File: src/rtl/prbs_checker_lfsr.sv
// ---------------------------------------------------------------------------
// prbs_checker_lfsr
//
// Receive-side PRBS checker for the DAC data path. Self-synchronises a local
// history register to the incoming serial stream, declares lock after a run
// of correct predictions, then free-runs and counts bit errors.
//
// Ports
//   dac_clk             in   clock, rising edge
//   reset_n             in   synchronous, active-low reset
//   bit_valid           in   qualifies prbs_bit_in
//   prbs_bit_in         in   received serial bit
//   prbs_pn_select_reg  in   [4:0] 0=PN3 .. 14=PN31, 15..31 unsupported
//   clear_cnt           in   synchronous clear of err_count (wins over +1)
//   locked              out  checker aligned
//   bit_err             out  one-cycle pulse per mismatched bit while locked
//   err_count           out  [ERR_W-1:0] accumulated error count
//   lfsr_state          out  [32:0] history register, h[0] = newest bit
//
// Build option
//   PRBS_CHK_ERR_SAT_EN  defined: err_count saturates at all-ones.
//                        undefined: err_count wraps.
// ---------------------------------------------------------------------------
module prbs_checker_lfsr #(
    parameter int LOCK_MATCH = 64,
    parameter int WINDOW     = 256,
    parameter int LOSS_ERRS  = 8,
    parameter int ERR_W      = 32
) (
    input  logic             dac_clk,
    input  logic             reset_n,
    input  logic             bit_valid,
    input  logic             prbs_bit_in,
    input  logic [4:0]       prbs_pn_select_reg,
    input  logic             clear_cnt,
    output logic             locked,
    output logic             bit_err,
    output logic [ERR_W-1:0] err_count,
    output logic [32:0]      lfsr_state
);

    // Counters run 0..limit-1; the limit itself is detected on the last step.
    localparam int MATCH_W = (LOCK_MATCH > 1) ? $clog2(LOCK_MATCH) : 1;
    localparam int WIN_W   = (WINDOW     > 1) ? $clog2(WINDOW)     : 1;
    localparam int LERR_W  = (LOSS_ERRS  > 1) ? $clog2(LOSS_ERRS)  : 1;

    localparam logic [MATCH_W-1:0] MATCH_LAST = MATCH_W'(LOCK_MATCH - 1);
    localparam logic [WIN_W-1:0]   WIN_LAST   = WIN_W'(WINDOW - 1);
    localparam logic [LERR_W-1:0]  LERR_LAST  = LERR_W'(LOSS_ERRS - 1);

    typedef enum logic [1:0] {
        ST_FILL   = 2'd0,
        ST_SEARCH = 2'd1,
        ST_LOCKED = 2'd2
    } state_t;

    // One-hot bit at history position t-1 for polynomial tap t.
    function automatic logic [32:0] tap_bit(input int t);
        return 33'd1 << (t - 1);
    endfunction

    // Tap mask over the history register; zero for unsupported selects.
    function automatic logic [32:0] tap_mask(input logic [4:0] sel);
        logic [32:0] m;
        m = '0;
        case (sel)
            5'd0:  m = tap_bit(3)  | tap_bit(2);
            5'd1:  m = tap_bit(5)  | tap_bit(3);
            5'd2:  m = tap_bit(7)  | tap_bit(6);
            5'd3:  m = tap_bit(9)  | tap_bit(5);
            5'd4:  m = tap_bit(11) | tap_bit(9);
            5'd5:  m = tap_bit(13) | tap_bit(12) | tap_bit(2)  | tap_bit(1);
            5'd6:  m = tap_bit(15) | tap_bit(14);
            5'd7:  m = tap_bit(17) | tap_bit(14);
            5'd8:  m = tap_bit(19) | tap_bit(18) | tap_bit(17) | tap_bit(14);
            5'd9:  m = tap_bit(21) | tap_bit(19);
            5'd10: m = tap_bit(23) | tap_bit(18);
            5'd11: m = tap_bit(25) | tap_bit(22);
            5'd12: m = tap_bit(27) | tap_bit(26) | tap_bit(25) | tap_bit(22);
            5'd13: m = tap_bit(29) | tap_bit(27);
            5'd14: m = tap_bit(31) | tap_bit(28);
            default: m = '0;
        endcase
        return m;
    endfunction

    state_t             state_q,    state_d;
    logic [32:0]        h_q,        h_d;
    logic [5:0]         fill_cnt_q, fill_cnt_d;
    logic [MATCH_W-1:0] match_cnt_q, match_cnt_d;
    logic [WIN_W-1:0]   win_cnt_q,  win_cnt_d;
    logic [LERR_W-1:0]  win_errs_q, win_errs_d;
    logic [4:0]         sel_q,      sel_d;
    logic               locked_q,   locked_d;
    logic               bit_err_q,  bit_err_d;
    logic [ERR_W-1:0]   err_cnt_q,  err_cnt_d;

    logic       predicted;
    logic       mismatch;
    logic       sel_changed;
    logic       sel_bad;
    logic       err_inc;
    logic [5:0] fill_last;

    // PN order N = 2*sel + 3, so the last fill index is 2*sel + 2.
    assign fill_last   = {prbs_pn_select_reg, 1'b0} + 6'd2;
    assign predicted   = ^(h_q & tap_mask(prbs_pn_select_reg));
    assign mismatch    = prbs_bit_in ^ predicted;
    assign sel_changed = (prbs_pn_select_reg != sel_q);
    assign sel_bad     = (prbs_pn_select_reg > 5'd14);

    always_comb begin
        state_d     = state_q;
        h_d         = h_q;
        fill_cnt_d  = fill_cnt_q;
        match_cnt_d = match_cnt_q;
        win_cnt_d   = win_cnt_q;
        win_errs_d  = win_errs_q;
        locked_d    = locked_q;
        bit_err_d   = 1'b0;
        err_inc     = 1'b0;
        sel_d       = prbs_pn_select_reg;

        if (sel_changed || sel_bad) begin
            // A new polynomial invalidates everything learned so far; the
            // bit arriving with the change is discarded.
            state_d     = ST_FILL;
            fill_cnt_d  = '0;
            match_cnt_d = '0;
            win_cnt_d   = '0;
            win_errs_d  = '0;
            locked_d    = 1'b0;
        end else if (bit_valid) begin
            case (state_q)
                ST_FILL: begin
                    h_d = {h_q[31:0], prbs_bit_in};
                    if (fill_cnt_q == fill_last) begin
                        state_d     = ST_SEARCH;
                        fill_cnt_d  = '0;
                        match_cnt_d = '0;
                    end else begin
                        fill_cnt_d = fill_cnt_q + 6'd1;
                    end
                end

                ST_SEARCH: begin
                    // Received bit always enters the history so a wrong
                    // guess flushes out after N bits.
                    h_d = {h_q[31:0], prbs_bit_in};
                    if (mismatch) begin
                        match_cnt_d = '0;
                    end else if (match_cnt_q == MATCH_LAST) begin
                        state_d     = ST_LOCKED;
                        locked_d    = 1'b1;
                        match_cnt_d = '0;
                        win_cnt_d   = '0;
                        win_errs_d  = '0;
                    end else begin
                        match_cnt_d = match_cnt_q + 1'b1;
                    end
                end

                ST_LOCKED: begin
                    // Free-run on our own prediction so a line error is
                    // counted once rather than once per tap.
                    h_d       = {h_q[31:0], predicted};
                    bit_err_d = mismatch;
                    err_inc   = mismatch;
                    if (mismatch && (win_errs_q == LERR_LAST)) begin
                        state_d    = ST_FILL;
                        locked_d   = 1'b0;
                        fill_cnt_d = '0;
                        win_cnt_d  = '0;
                        win_errs_d = '0;
                    end else if (win_cnt_q == WIN_LAST) begin
                        win_cnt_d  = '0;
                        win_errs_d = '0;
                    end else begin
                        win_cnt_d  = win_cnt_q + 1'b1;
                        win_errs_d = win_errs_q + LERR_W'(mismatch);
                    end
                end

                default: begin
                    state_d  = ST_FILL;
                    locked_d = 1'b0;
                end
            endcase
        end

        // Clear has priority over a coincident error.
        err_cnt_d = err_cnt_q;
        if (clear_cnt) begin
            err_cnt_d = '0;
        end else if (err_inc) begin
`ifdef PRBS_CHK_ERR_SAT_EN
            if (err_cnt_q != {ERR_W{1'b1}}) begin
                err_cnt_d = err_cnt_q + 1'b1;
            end
`else
            err_cnt_d = err_cnt_q + 1'b1;
`endif
        end
    end

    always_ff @(posedge dac_clk) begin
        if (!reset_n) begin
            state_q     <= ST_FILL;
            h_q         <= '0;
            fill_cnt_q  <= '0;
            match_cnt_q <= '0;
            win_cnt_q   <= '0;
            win_errs_q  <= '0;
            // Track the select through reset so release is not seen as a change.
            sel_q       <= sel_d;
            locked_q    <= 1'b0;
            bit_err_q   <= 1'b0;
            err_cnt_q   <= '0;
        end else begin
            state_q     <= state_d;
            h_q         <= h_d;
            fill_cnt_q  <= fill_cnt_d;
            match_cnt_q <= match_cnt_d;
            win_cnt_q   <= win_cnt_d;
            win_errs_q  <= win_errs_d;
            sel_q       <= sel_d;
            locked_q    <= locked_d;
            bit_err_q   <= bit_err_d;
            err_cnt_q   <= err_cnt_d;
        end
    end

    assign locked     = locked_q;
    assign bit_err    = bit_err_q;
    assign err_count  = err_cnt_q;
    assign lfsr_state = h_q;

endmodule

File: config.mk
export PLATFORM = ihp-sg13g2
export DESIGN_NAME = prbs_checker_lfsr
export DESIGN_NICKNAME = d
export VERILOG_FILES = /design/src/rtl/prbs_checker_lfsr.sv
export SDC_FILE = /design/constraint.sdc
export NUM_CORES = 1
export LEC_CHECK = 0
export ABC_AREA = 1
export BUFFER_PORTS_ARGS = -buffer_cell sg13g2_buf_2
export CORE_MARGIN = 24
export CORE_UTILIZATION = 60
export CTS_CLUSTER_SIZE = 4
export DETAILED_ROUTE_END_ITERATION = 12
export PLACE_DENSITY = 0.92
export SKIP_CTS_REPAIR_TIMING = 1
export SLEW_MARGIN = 0
export SYNTH_ARGS = -nofsm -noshare
export SYNTH_HDL_FRONTEND = slang
export SYNTH_SLANG_ARGS = --single-unit
File: constraint.sdc
create_clock -name dac_clk -period 5.1 [get_ports dac_clk]
set_clock_uncertainty 0.1 [all_clocks]
set_input_delay 0.51 -clock dac_clk [delete_from_list [all_inputs] [get_ports dac_clk]]
set_output_delay 0.51 -clock dac_clk [all_outputs]
set_load 0.05 [all_outputs]
==> impl_metrics.tcl, run 1 <==
set metrics [dict create \
    violations "fanout limit" \
    nWellTaps 0 \
    grt_pass1_wl_mm 30.79 \
    placed_area_sq_um 11330 \
    n_fill_cell 741 \
    die_h_microns 177.8 \
    finalHoldViolations 0 \
    grt_overflow 0 \
    worst-path-max-fanout 8 \
    metal4WireLength_microns 898 \
    htree_levels 4 \
    cap_viol_max_count 0 \
    clock_latency_ns 0.34 \
    clkTransAtPathRegs_ns 0.04 \
    cp_slowest_stage_delay_ns 0.31 \
    multi_input_area_sq_um 4507 \
    synth_cell_types 36 \
    cp_common_cell "nand2_2" \
    dp_hpwl_mm 15.52 \
    netlist_instances 688 \
    first_global_vias 4894 \
    drt_wl_total_mm 19.47 \
    timing.rr.end "err_count[28]$_SDFFE_PP0P_" \
    setup_viol 0 \
    synth_ff_type "dfrbpq_1" \
    ys_ff_latch 97 \
    critical_path_class "primary input to register" \
    grt_busiest_layer "Metal2" \
    setup_ws_ns 2.445 \
    slew_headroom_pct 86.26 \
    synth_area_per_cell_sq_um 14.68 \
    critPathRequiredTime_ns 5.22 \
    firstDrtPassIters 4 \
    port_buffers 76 \
    wl_metal3_mm 7.080 \
    peakVddDrop_mv 1.688 \
    start_util_pct 62.49 \
    powerDensity_nw_per_um2 129.5 \
    mappedNetlistArea_sq_um 10100 \
    io_pins 77 \
    slew_violations 0 \
    regArea_sq_um 4752 \
    path_cells "buf_2 > buf_1 > nand3_1 > nor2_1 > nor2_2 > xnor2_1 > nor2_1 > nand2_2 > nand2_2 > nand2_2 > nand3_1 > nand3_1 > nand2_2 > nand4_1 > nand2_2 > nand2_2 > buf_1 > nand2_2 > nand2_2 > nor2_2" \
    antenna_found_initial 0 \
    grt_max_degree 17 \
    num_rows 33 \
    metal3_usage_pct 10.89 \
    min_path_type "register to register" \
    critPathSlowestCell "nand3_1" \
    diodes 0 \
    cp_data_arrival_time_ns 2.77 \
    cts.path.max_buffers 2 \
    setup_tns_ns 0 \
    final_layout_size_suffix_gt1_share_pct 17.00 \
    power_leakage_nw 335.0 \
    wl_per_cell_microns 21.78 \
    reg2reg_slack_ns 2.81 \
    drv_fanout 1 \
    die-area_sq_um 31600 \
    period_needed_ns 2.655 \
    cp-endpoint "fill_cnt_q[3]$_SDFFE_PP0P_" \
    drtAntennaViolNets 0 \
    outcome "finished, violations left" \
    cts_tree "done" \
    worstMarginPinSlew_ns 0.3445 \
    metal4_usage_pct 0.3302 \
    grt_usage_pct 8.311 \
    routed_via_density 5.556 \
    pre_cts_ws_ns 2.152 \
    reg2reg_depth 14 \
    numCtsBuffers 17 \
    clkSinkCount 97 \
    r2r-start "err_count[0]$_SDFFE_PP0P_" \
    startpoint "prbs_pn_select_reg[2]" \
    rsz0062_at_grt "false" \
    use_metal2_pct 23.52 \
    core_area_sq_um 16170 \
    cts-root-buf "buf_4" \
    worstSetupEndpointType "register" \
    max_freq_mhz 376.7 \
    die-width_microns 177.8 \
    drt_drc_violations_left 0 \
    ys_seq_area_share_pct 47.04 \
    numPlacedInstances 862 \
    areaGrowthSynthToFinish_pct 16.81 \
    fin_area_sq_um 11800 \
    nNetsFinal 891 \
    period_share_pct 52.05 \
    drtIter0Drc 251 \
    stdcell_count 894 \
    yosys_warnings 1 \
    gp_congestion 0.5100 \
    critical_path.startpoint_type "primary input" \
    vias 4967 \
    wl_metal2_mm 11.49 \
]
[layout by cell type, fill, tap and decap left out, types with 10 or more instances in the layout]
master / n
nor2_1: 59
inv_1: 85
nand4_1: 13
o21ai_1: 51
nor2b_1: 11
buf_1: 32
nand2_1: 102
buf_8: 16
nor2_2: 11
xor2_1: 10
nand2_2: 27
nand3_1: 37
a21oi_1: 79
dfrbpq_1: 97
buf_2: 76
xnor2_1: 26
nor3_1: 23
tiehi: 97
[final cells by class]
| type | count | share of cell area [%] |
|---|---|---|
| Clock inverter | 15 | 0.6919 |
| Inverter | 76 | 3.752 |
| Tie cell | 97 | 5.966 |
| Clock buffer | 17 | 3.321 |
| Multi-Input combinational cell | 484 | 38.19 |
| Sequential cell | 97 | 40.27 |
| Timing Repair Buffer | 108 | 7.811 |
[state kept, by name, indices dropped and copies added (netlist names)]
| signal | flops |
|---|---|
| lfsr_state | 33 |
| err_count | 32 |
| win_cnt_q | 8 |
| fill_cnt_q | 6 |
| match_cnt_q | 6 |
| sel_q | 5 |
| win_errs_q | 3 |
| state_q | 2 |
| bit_err | 1 |
| locked | 1 |
[synthesized netlist by cell type, types with 4 or more instances]
cell type | n | area [sq um]
buf_2 | 4 | 36.29
nor2_2 | 11 | 119.8
inv_1 | 70 | 381.0
nor3_1 | 23 | 208.7
nor2_1 | 59 | 428.2
nand2b_1 | 5 | 45.36
nand2_2 | 27 | 293.9
a21oi_1 | 79 | 716.7
xor2_1 | 10 | 145.2
nand4_1 | 13 | 141.5
buf_1 | 18 | 130.6
nand3_1 | 37 | 335.7
nor2b_1 | 11 | 99.79
and2_1 | 5 | 45.36
nor3_2 | 4 | 65.32
nor2b_2 | 7 | 88.91
dfrbpq_1 | 97 | 4752
xnor2_1 | 26 | 377.4
o21ai_1 | 51 | 462.7
nand2_1 | 102 | 740.3
nand3b_1 | 4 | 50.80
[kinds of logic (layout without fill, tap and decap cells)]
group           count (synthesis)  count (layout)  share of synthesized area, %
compound gates                134             134                         12.23
xor+xnor                       36              36                         5.172
buf+inv                       106             216                         8.279
flops                          97              97                         47.04
other cells                     1              97                       0.07184
simple gates                  314             314                         27.21
[worst min-delay path by stage]
stage | startpoint | to | slack [ns] | cells after the start
after detailed placement | match_cnt_q[1]$_SDFFE_PP0P_ | match_cnt_q[1]$_SDFFE_PP0P_ | 0.19 | 2
final | match_cnt_q[1]$_SDFFE_PP0P_ | match_cnt_q[1]$_SDFFE_PP0P_ | 0.20 | 2
after floorplan | match_cnt_q[1]$_SDFFE_PP0P_ | match_cnt_q[1]$_SDFFE_PP0P_ | 0.17 | 2
after global placement | match_cnt_q[3]$_SDFFE_PP0P_ | match_cnt_q[3]$_SDFFE_PP0P_ | 0.18 | 2
after global routing | prbs_pn_select_reg[3] | sel_q[3]$_DFF_P_ | 0.17 | 1
after CTS | prbs_pn_select_reg[3] | sel_q[3]$_DFF_P_ | 0.20 | 1
[worst max-delay path, delay by kind of cell]
| kind | cells | cell delay [ns] |
|---|---|---|
| xor+xnor | 1 | 0.10 |
| buf+inv | 3 | 0.50 |
| simple gates | 16 | 1.66 |
[power by group]
part | switching [W] | internal, W
registers | 0.00000212 | 0.00103
clock network | 0.000194 | 0.000246
logic | 0.0000404 | 0.0000141
[metal layers]
metal   share of wire [%]  up-vias
Metal1                  -     2619
Metal2                 59     2180
Metal3                 36      168
Metal4                4.6        0
Metal5                  0        -
[metrics by stage]
stage / utilization [%] / total power, W / hold slack [ns]
after global placement: 70.07 / 0.001096 / 0.1806
after detailed placement: 70.07 / 0.001098 / 0.1890
after global routing: 73.00 / 0.001574 / 0.1653
after floorplan: - / 0.001090 / 0.1702
final: 73.00 / 0.001529 / 0.1954
after CTS: 73.00 / 0.001536 / 0.1952
Power figures use the tool's default switching activity.
==> run 2: changes to the inputs <==
- ABC_AREA: 1 -> 0
- CORE_UTILIZATION: 60 -> 53
- PLACE_DENSITY: 0.92 -> 0.86
- clock period: 5.1 -> 2.16 ns (I/O delays scaled with it)
==> run 2 against run 1 <==
  * The flow finishes with violations (fanout limit, setup timing)
  * Utilization fell by 3.7 points
  * Critical path depth fell by 5
  * Non-clock buffer count rose by 85
  * Critical path type is now register to register
  * Critical endpoint is now win_errs_q[2]$_SDFFE_PP0P_
  * Sequential power rose by 140%
  * Count of clock-buffer cells in the layout did not move
  * Worst setup slack got worse by 2.6 ns
  * Flip-flop and latch count did not move
==> impl_metrics.tcl, run 2 <==
set metrics [dict create \
    min_from "prbs_pn_select_reg[2]" \
    reg2reg_slack_ns -0.14 \
    regArea_sq_um 4781 \
    slew_headroom_pct 83.87 \
    setup_viol 30 \
    nWellTaps 0 \
    die_h_microns 186.9 \
    critPathRequiredTime_ns 2.25 \
    synthMostInstantiatedCell "dfrbpq_1" \
    diodes 0 \
    violations "fanout limit, setup timing" \
    final_cell_mix "tiehi (97), buf_2 (91), buf_1 (88)" \
    areaGrowthSynthToFinish_pct 27.99 \
    cap_viol_max_count 0 \
    clkTransAtPathRegs_ns 0.03 \
    htree_levels 4 \
    antenna_found_initial 0 \
    cts.path.max_buffers 2 \
    first_global_vias 4965 \
    holdPathStages 2 \
    netlist_instances 613 \
    worstMarginPinSlew_ns 0.4045 \
    numCtsBuffers 17 \
    port_buffers 76 \
    drv_fanout 1 \
    max_freq_mhz 435.6 \
    grt_usage_pct 8.019 \
    min_path_type "primary input to register" \
    hold_slack_ns 0.03655 \
    multi_input_area_sq_um 4913 \
    powerDensity_nw_per_um2 327.0 \
    slew_violations 0 \
    setup_ws_ns -0.1359 \
    ys_seq_area_share_pct 46.49 \
    die-width_microns 186.9 \
    period_share_pct 106.3 \
    cp_data_arrival_time_ns 2.38 \
    num_rows 36 \
    rsz0062_at_grt "true" \
    hold-path-endpoint "sel_q[2]$_DFF_P_" \
    final_layout_size_suffix_gt1_share_pct 20.22 \
    r2r-start "lfsr_state[16]$_SDFFE_PN0P_" \
    worst-path-max-fanout 8 \
    drtIter0Drc 387 \
    n_fill_cell 853 \
    start_util_pct 54.15 \
    grt_max_degree 17 \
    finalHoldViolations 0 \
    critical_path_class "register to register" \
    startpoint "lfsr_state[16]$_SDFFE_PN0P_" \
    grt_overflow 0 \
    routed_via_density 5.879 \
    peakVddDrop_mv 4.609 \
    synthTopCellsByCount "dfrbpq_1 (97), nor2_1 (62), and2_1 (46)" \
    fin_util_pct 69.31 \
    synth_cell_types 40 \
    drt_drc_violations_left 0 \
    worstSetupEndpointType "register" \
    ys_ff_latch 97 \
    vias 5232 \
    clock_latency_ns 0.30 \
    drtAntennaViolNets 0 \
    final_common_cell "tiehi" \
    yosys.area.top_type_share_pct 46.49 \
    synth_area_per_cell_sq_um 16.68 \
    cts_tree "done" \
    synth_top_area_cell "dfrbpq_1" \
    nNetsFinal 887 \
    wl_per_cell_microns 23.69 \
    critical_path.startpoint_type "register" \
    drt_wl_total_mm 21.09 \
    gp_congestion 0.5014 \
    power_leakage_nw 448.3 \
    core_area_sq_um 18880 \
    cts-root-buf "buf_8" \
    synth.area.top_cells "dfrbpq_1 (46%), mux2_1 (5.9%), nor2_1 (4.4%), and2_1 (4.1%), xnor2_1 (3.7%)" \
    mappedNetlistArea_sq_um 10220 \
    clkSinkCount 97 \
    grt_pass1_wl_mm 32.16 \
    dp_hpwl_mm 15.64 \
    reg2reg_depth 15 \
    largest_reg_flops 33 \
    synth_ff_type "dfrbpq_1" \
    die-area_sq_um 34920 \
    timing.rr.end "win_errs_q[2]$_SDFFE_PP0P_" \
    io_pins 77 \
    yosys_warnings 1 \
    period_needed_ns 2.296 \
    outcome "finished, violations left" \
    firstDrtPassIters 4 \
]
run 2: cell count changes in the layout (fill, tap and decap cells not counted), moves of 15 or more:
cell,delta
a21oi_1,-53
and2_1,+41
buf_1,+56
buf_16,+16
buf_2,+15
dfrbpq_1,-16
dfrbpq_2,+16
inv_1,-47
mux2_1,+33
nand2_1,-75
nand2_2,-22
run 2: metrics by stage:
step                total power (W)  area, sq um  instances  setup slack (ns)  setup TNS [ns]
floorplan                  0.002567        10960        709         -0.003578       -0.003578
global placement           0.002587        11850        829           -0.1721          -4.945
detailed placement         0.002592        11850        829           -0.2624          -10.49
CTS                        0.004285        12680        861          -0.07496         -0.7617
global route               0.004386        13080        890           -0.2514          -7.948
finish                     0.004279        13080        890           -0.1359          -2.021
run 2: worst max-delay path, stage by stage, from the launching register on:
cell and delay [ns]:
dfrbpq_2 0.23, buf_1 0.10, a21oi_2 0.05, o21ai_1 0.09, nand4_1 0.13, buf_2 0.12
nand3_1 0.10, buf_1 0.12, nor4_2 0.04, mux2_1 0.14, or4_1 0.31, and3_2 0.15
a221oi_1 0.18, buf_2 0.14, nand2b_1 0.07, a21o_1 0.11
run 2: worst max path at each step:
| stage | endpoint | slack (ns) | cells after the start |
|---|---|---|---|
| after floorplan | err_count[31]$_SDFFE_PP0P_ | -0.004 | 15 |
| after global placement | win_cnt_q[3]$_SDFFE_PP0P_ | -0.17 | 15 |
| after detailed placement | err_count[27]$_SDFFE_PP0P_ | -0.26 | 15 |
| after CTS | win_cnt_q[2]$_SDFFE_PP0P_ | -0.07 | 13 |
| after global routing | win_cnt_q[2]$_SDFFE_PP0P_ | -0.25 | 15 |
| final | win_errs_q[2]$_SDFFE_PP0P_ | -0.14 | 15 |
run 2: power breakdown:
part           internal [W]  switching (W)  total, W
Sequential          0.00243     0.00000167   0.00244
Clock               0.00113       0.000562   0.00169
Combinational     0.0000551      0.0000963  0.000151
run 2: kinds of logic after synthesis:
kind of cell / synth area share (%)
AND/OR/NAND/NOR: 24.97
multiplexers: 6.053
other: 0.07100
AO/OA/AOI/OAI: 9.228
flip-flops: 46.49
buffers and inverters: 6.940
XOR/XNOR: 6.248
run 2: final cells by class:
class	count	area share [%]
clock buffer	17	5.727
clock inverter	15	0.6240
inverter	25	1.068
multi-input combinational	446	37.55
sequential	97	36.54
tie	97	5.381
timing repair buffer	193	13.11
run 2: per-layer routing:
layer	routed length (microns)	track usage [%]	vias to the layer above
Metal2	11920	22.51	2356
Metal3	7855	10.66	255
Metal1	-	-	2616
Metal5	24	0	-
Metal4	1292	0.3257	5
==> run 3: changes to the inputs <==
- BUFFER_PORTS_ARGS: -buffer_cell sg13g2_buf_2 -> default
- CORE_UTILIZATION: 53 -> 57
- DONT_BUFFER_PORTS: default -> 1
==> run 3 against run 2 <==
  * Critical endpoint is now win_cnt_q[4]$_SDFFE_PP0P_
  * Flip-flop and latch count unchanged
  * Sequential share of layout area is 2.9 points higher
  * The flow still finishes with violations (fanout limit, setup timing)
  * Die area decreased by 5.2%
  * Hold slack got worse by 0.032 ns
  * Final cell count decreased by 8.4%
  * Combinational power fell by 17%
  * Clock power shrank 37%
  * Highest routed layer unchanged
  * Utilization grew 1.3 points
==> impl_metrics.tcl, run 3 (same netlist as run 2, synthesis figures left out) <==
set metrics [dict create \
    outcome "finished, violations left" \
    violations "fanout limit, setup timing" \
    critical_path_class "register to register" \
    cts-root-buf "buf_4" \
    io_pins 77 \
    final_cell_mix "tiehi (97), dfrbpq_1 (83), buf_1 (80)" \
    die-area_sq_um 33090 \
    numCtsBuffers 17 \
    worst-path-max-fanout 8 \
    nNetsFinal 812 \
    drv_fanout 2 \
    nWellTaps 0 \
    slew_headroom_pct 73.54 \
    holdPathStages 4 \
    dp_hpwl_mm 14.69 \
    slew_violations 0 \
    critical_path.startpoint_type "register" \
    cp_data_arrival_time_ns 2.39 \
    clkTransAtPathRegs_ns 0.04 \
    cts_tree "done" \
    cap_viol_max_count 0 \
    powerDensity_nw_per_um2 297.9 \
    r2r-start "lfsr_state[18]$_SDFFE_PN0P_" \
    period_share_pct 104.7 \
    grt_overflow 0 \
    drt_drc_violations_left 0 \
    gp_congestion 0.4989 \
    peakVddDrop_mv 7.448 \
    period_needed_ns 2.261 \
    max_freq_mhz 442.2 \
    reg2reg_slack_ns -0.10 \
    die_h_microns 181.9 \
    start_util_pct 59.61 \
    pre_cts_ws_ns -0.1547 \
    grt_max_degree 40 \
    critPathRequiredTime_ns 2.29 \
    htree_levels 4 \
    antenna_found_initial 0 \
    reg2reg_depth 15 \
    drt_wl_total_mm 20.23 \
    placed_area_sq_um 10950 \
    path_cells "or3_1 > a21o_1 > nand4_1 > buf_2 > nand3_1 > buf_1 > nor3_1 > or4_1 > buf_2 > and3_2 > a21oi_2 > buf_8 > buf_1 > o21ai_1 > a21oi_1" \
    first_global_vias 4633 \
    grt_usage_pct 7.926 \
    core_area_sq_um 17150 \
    port_buffers 0 \
    finalHoldViolations 0 \
    setup_viol 30 \
    setup_ws_ns -0.1013 \
    final_layout_size_suffix_gt1_share_pct 12.52 \
    worstSetupEndpointType "register" \
    cp_slowest_stage_delay_ns 0.23 \
    worstMarginPinSlew_ns 0.6635 \
    startpoint "lfsr_state[18]$_SDFFE_PN0P_" \
    fin_area_sq_um 12110 \
    clock_latency_ns 0.35 \
    num_rows 34 \
    drtAntennaViolNets 0 \
    cts.path.max_buffers 2 \
    min_from "prbs_bit_in" \
    timing.rr.end "win_cnt_q[4]$_SDFFE_PP0P_" \
    final_common_cell "tiehi" \
    areaGrowthSynthToFinish_pct 18.51 \
    fin_util_pct 70.64 \
    largest_reg_flops 33 \
    vias 4900 \
    clkSinkCount 97 \
    min_path_type "primary input to register" \
    drtIter0Drc 338 \
    diodes 0 \
    routed_via_density 6.012 \
    firstDrtPassIters 4 \
    power_leakage_nw 382.4 \
    grt_pass1_wl_mm 30.72 \
    crit_buf_inv 5 \
    rsz0062_at_grt "true" \
    wl_per_cell_microns 24.82 \
    hold-path-endpoint "lfsr_state[0]$_SDFFE_PN0P_" \
    critPathSlowestCell "dfrbpq_1" \
    die-width_microns 181.9 \
    crit_family "simple AND/OR/NAND/NOR gates" \
]
run 3: changes by cell type in the layout (fill, tap and decap cells not counted), sizes merged:
cell,delta
buf,-83
dlygate4sd3,+8
run 3: layout make-up:
cell class	instances	area, sq um
clock buffers	17	391.9
fillers	764	5035
repair buffers	118	1110
inverters	25	137.9
clock inverters	15	81.65
flip-flops and latches	97	4777
tie cells	97	704.0
multi-input cells	446	4912
run 3: metal layers:
| layer | vias up | wire [microns] | global-route usage, % |
|---|---|---|---|
| Metal5 | - | 5 | 0 |
| Metal2 | 2233 | 11180 | 21.61 |
| Metal1 | 2468 | - | - |
| Metal4 | 2 | 1093 | 0.4570 |
| Metal3 | 197 | 7947 | 10.92 |
run 3: worst reg2reg max path, stage delays in order (launching register included):
cell and delay, ns:
dfrbpq_1 0.23, or3_1 0.18, a21o_1 0.12, nand4_1 0.04, buf_2 0.10, nand3_1 0.18, buf_1 0.13, nor3_1 0.16
or4_1 0.20, buf_2 0.11, and3_2 0.17, a21oi_2 0.09, buf_8 0.11, buf_1 0.07, o21ai_1 0.09, a21oi_1 0.07
run 3: per-stage QoR:
step | TNS (ns) | hold WS, ns | power, W | std cells
floorplan | -0.003578 | 0.1482 | 0.002567 | 709
global placement | 0 | 0.1558 | 0.002541 | 736
detailed placement | -2.730 | 0.1564 | 0.002545 | 736
CTS | -2.088 | -0.2035 | 0.003590 | 768
global route | -5.240 | 0.02505 | 0.003713 | 815
finish | -1.339 | 0.004052 | 0.003609 | 815
run 3: worst max path at each step:
stage / endpoint / slack (ns) / cells past startpoint
6_report: win_cnt_q[4]$_SDFFE_PP0P_ / -0.10 / 15
5_1_grt: win_cnt_q[0]$_SDFFE_PP0P_ / -0.18 / 15
4_1_cts: err_count[18]$_SDFFE_PP0P_ / -0.16 / 14
3_5_place_dp: win_cnt_q[0]$_SDFFE_PP0P_ / -0.15 / 12
3_3_place_gp: err_count[27]$_SDFFE_PP0P_ / 0.009 / 13
2_1_floorplan: err_count[31]$_SDFFE_PP0P_ / -0.004 / 15
run 3: where the power goes:
part           internal, W  switching (W)  total (W)
Combinational    0.0000507      0.0000741   0.000125
Sequential         0.00243     0.00000123    0.00243
Clock             0.000581       0.000474    0.00106
Total              0.00306       0.000549    0.00361
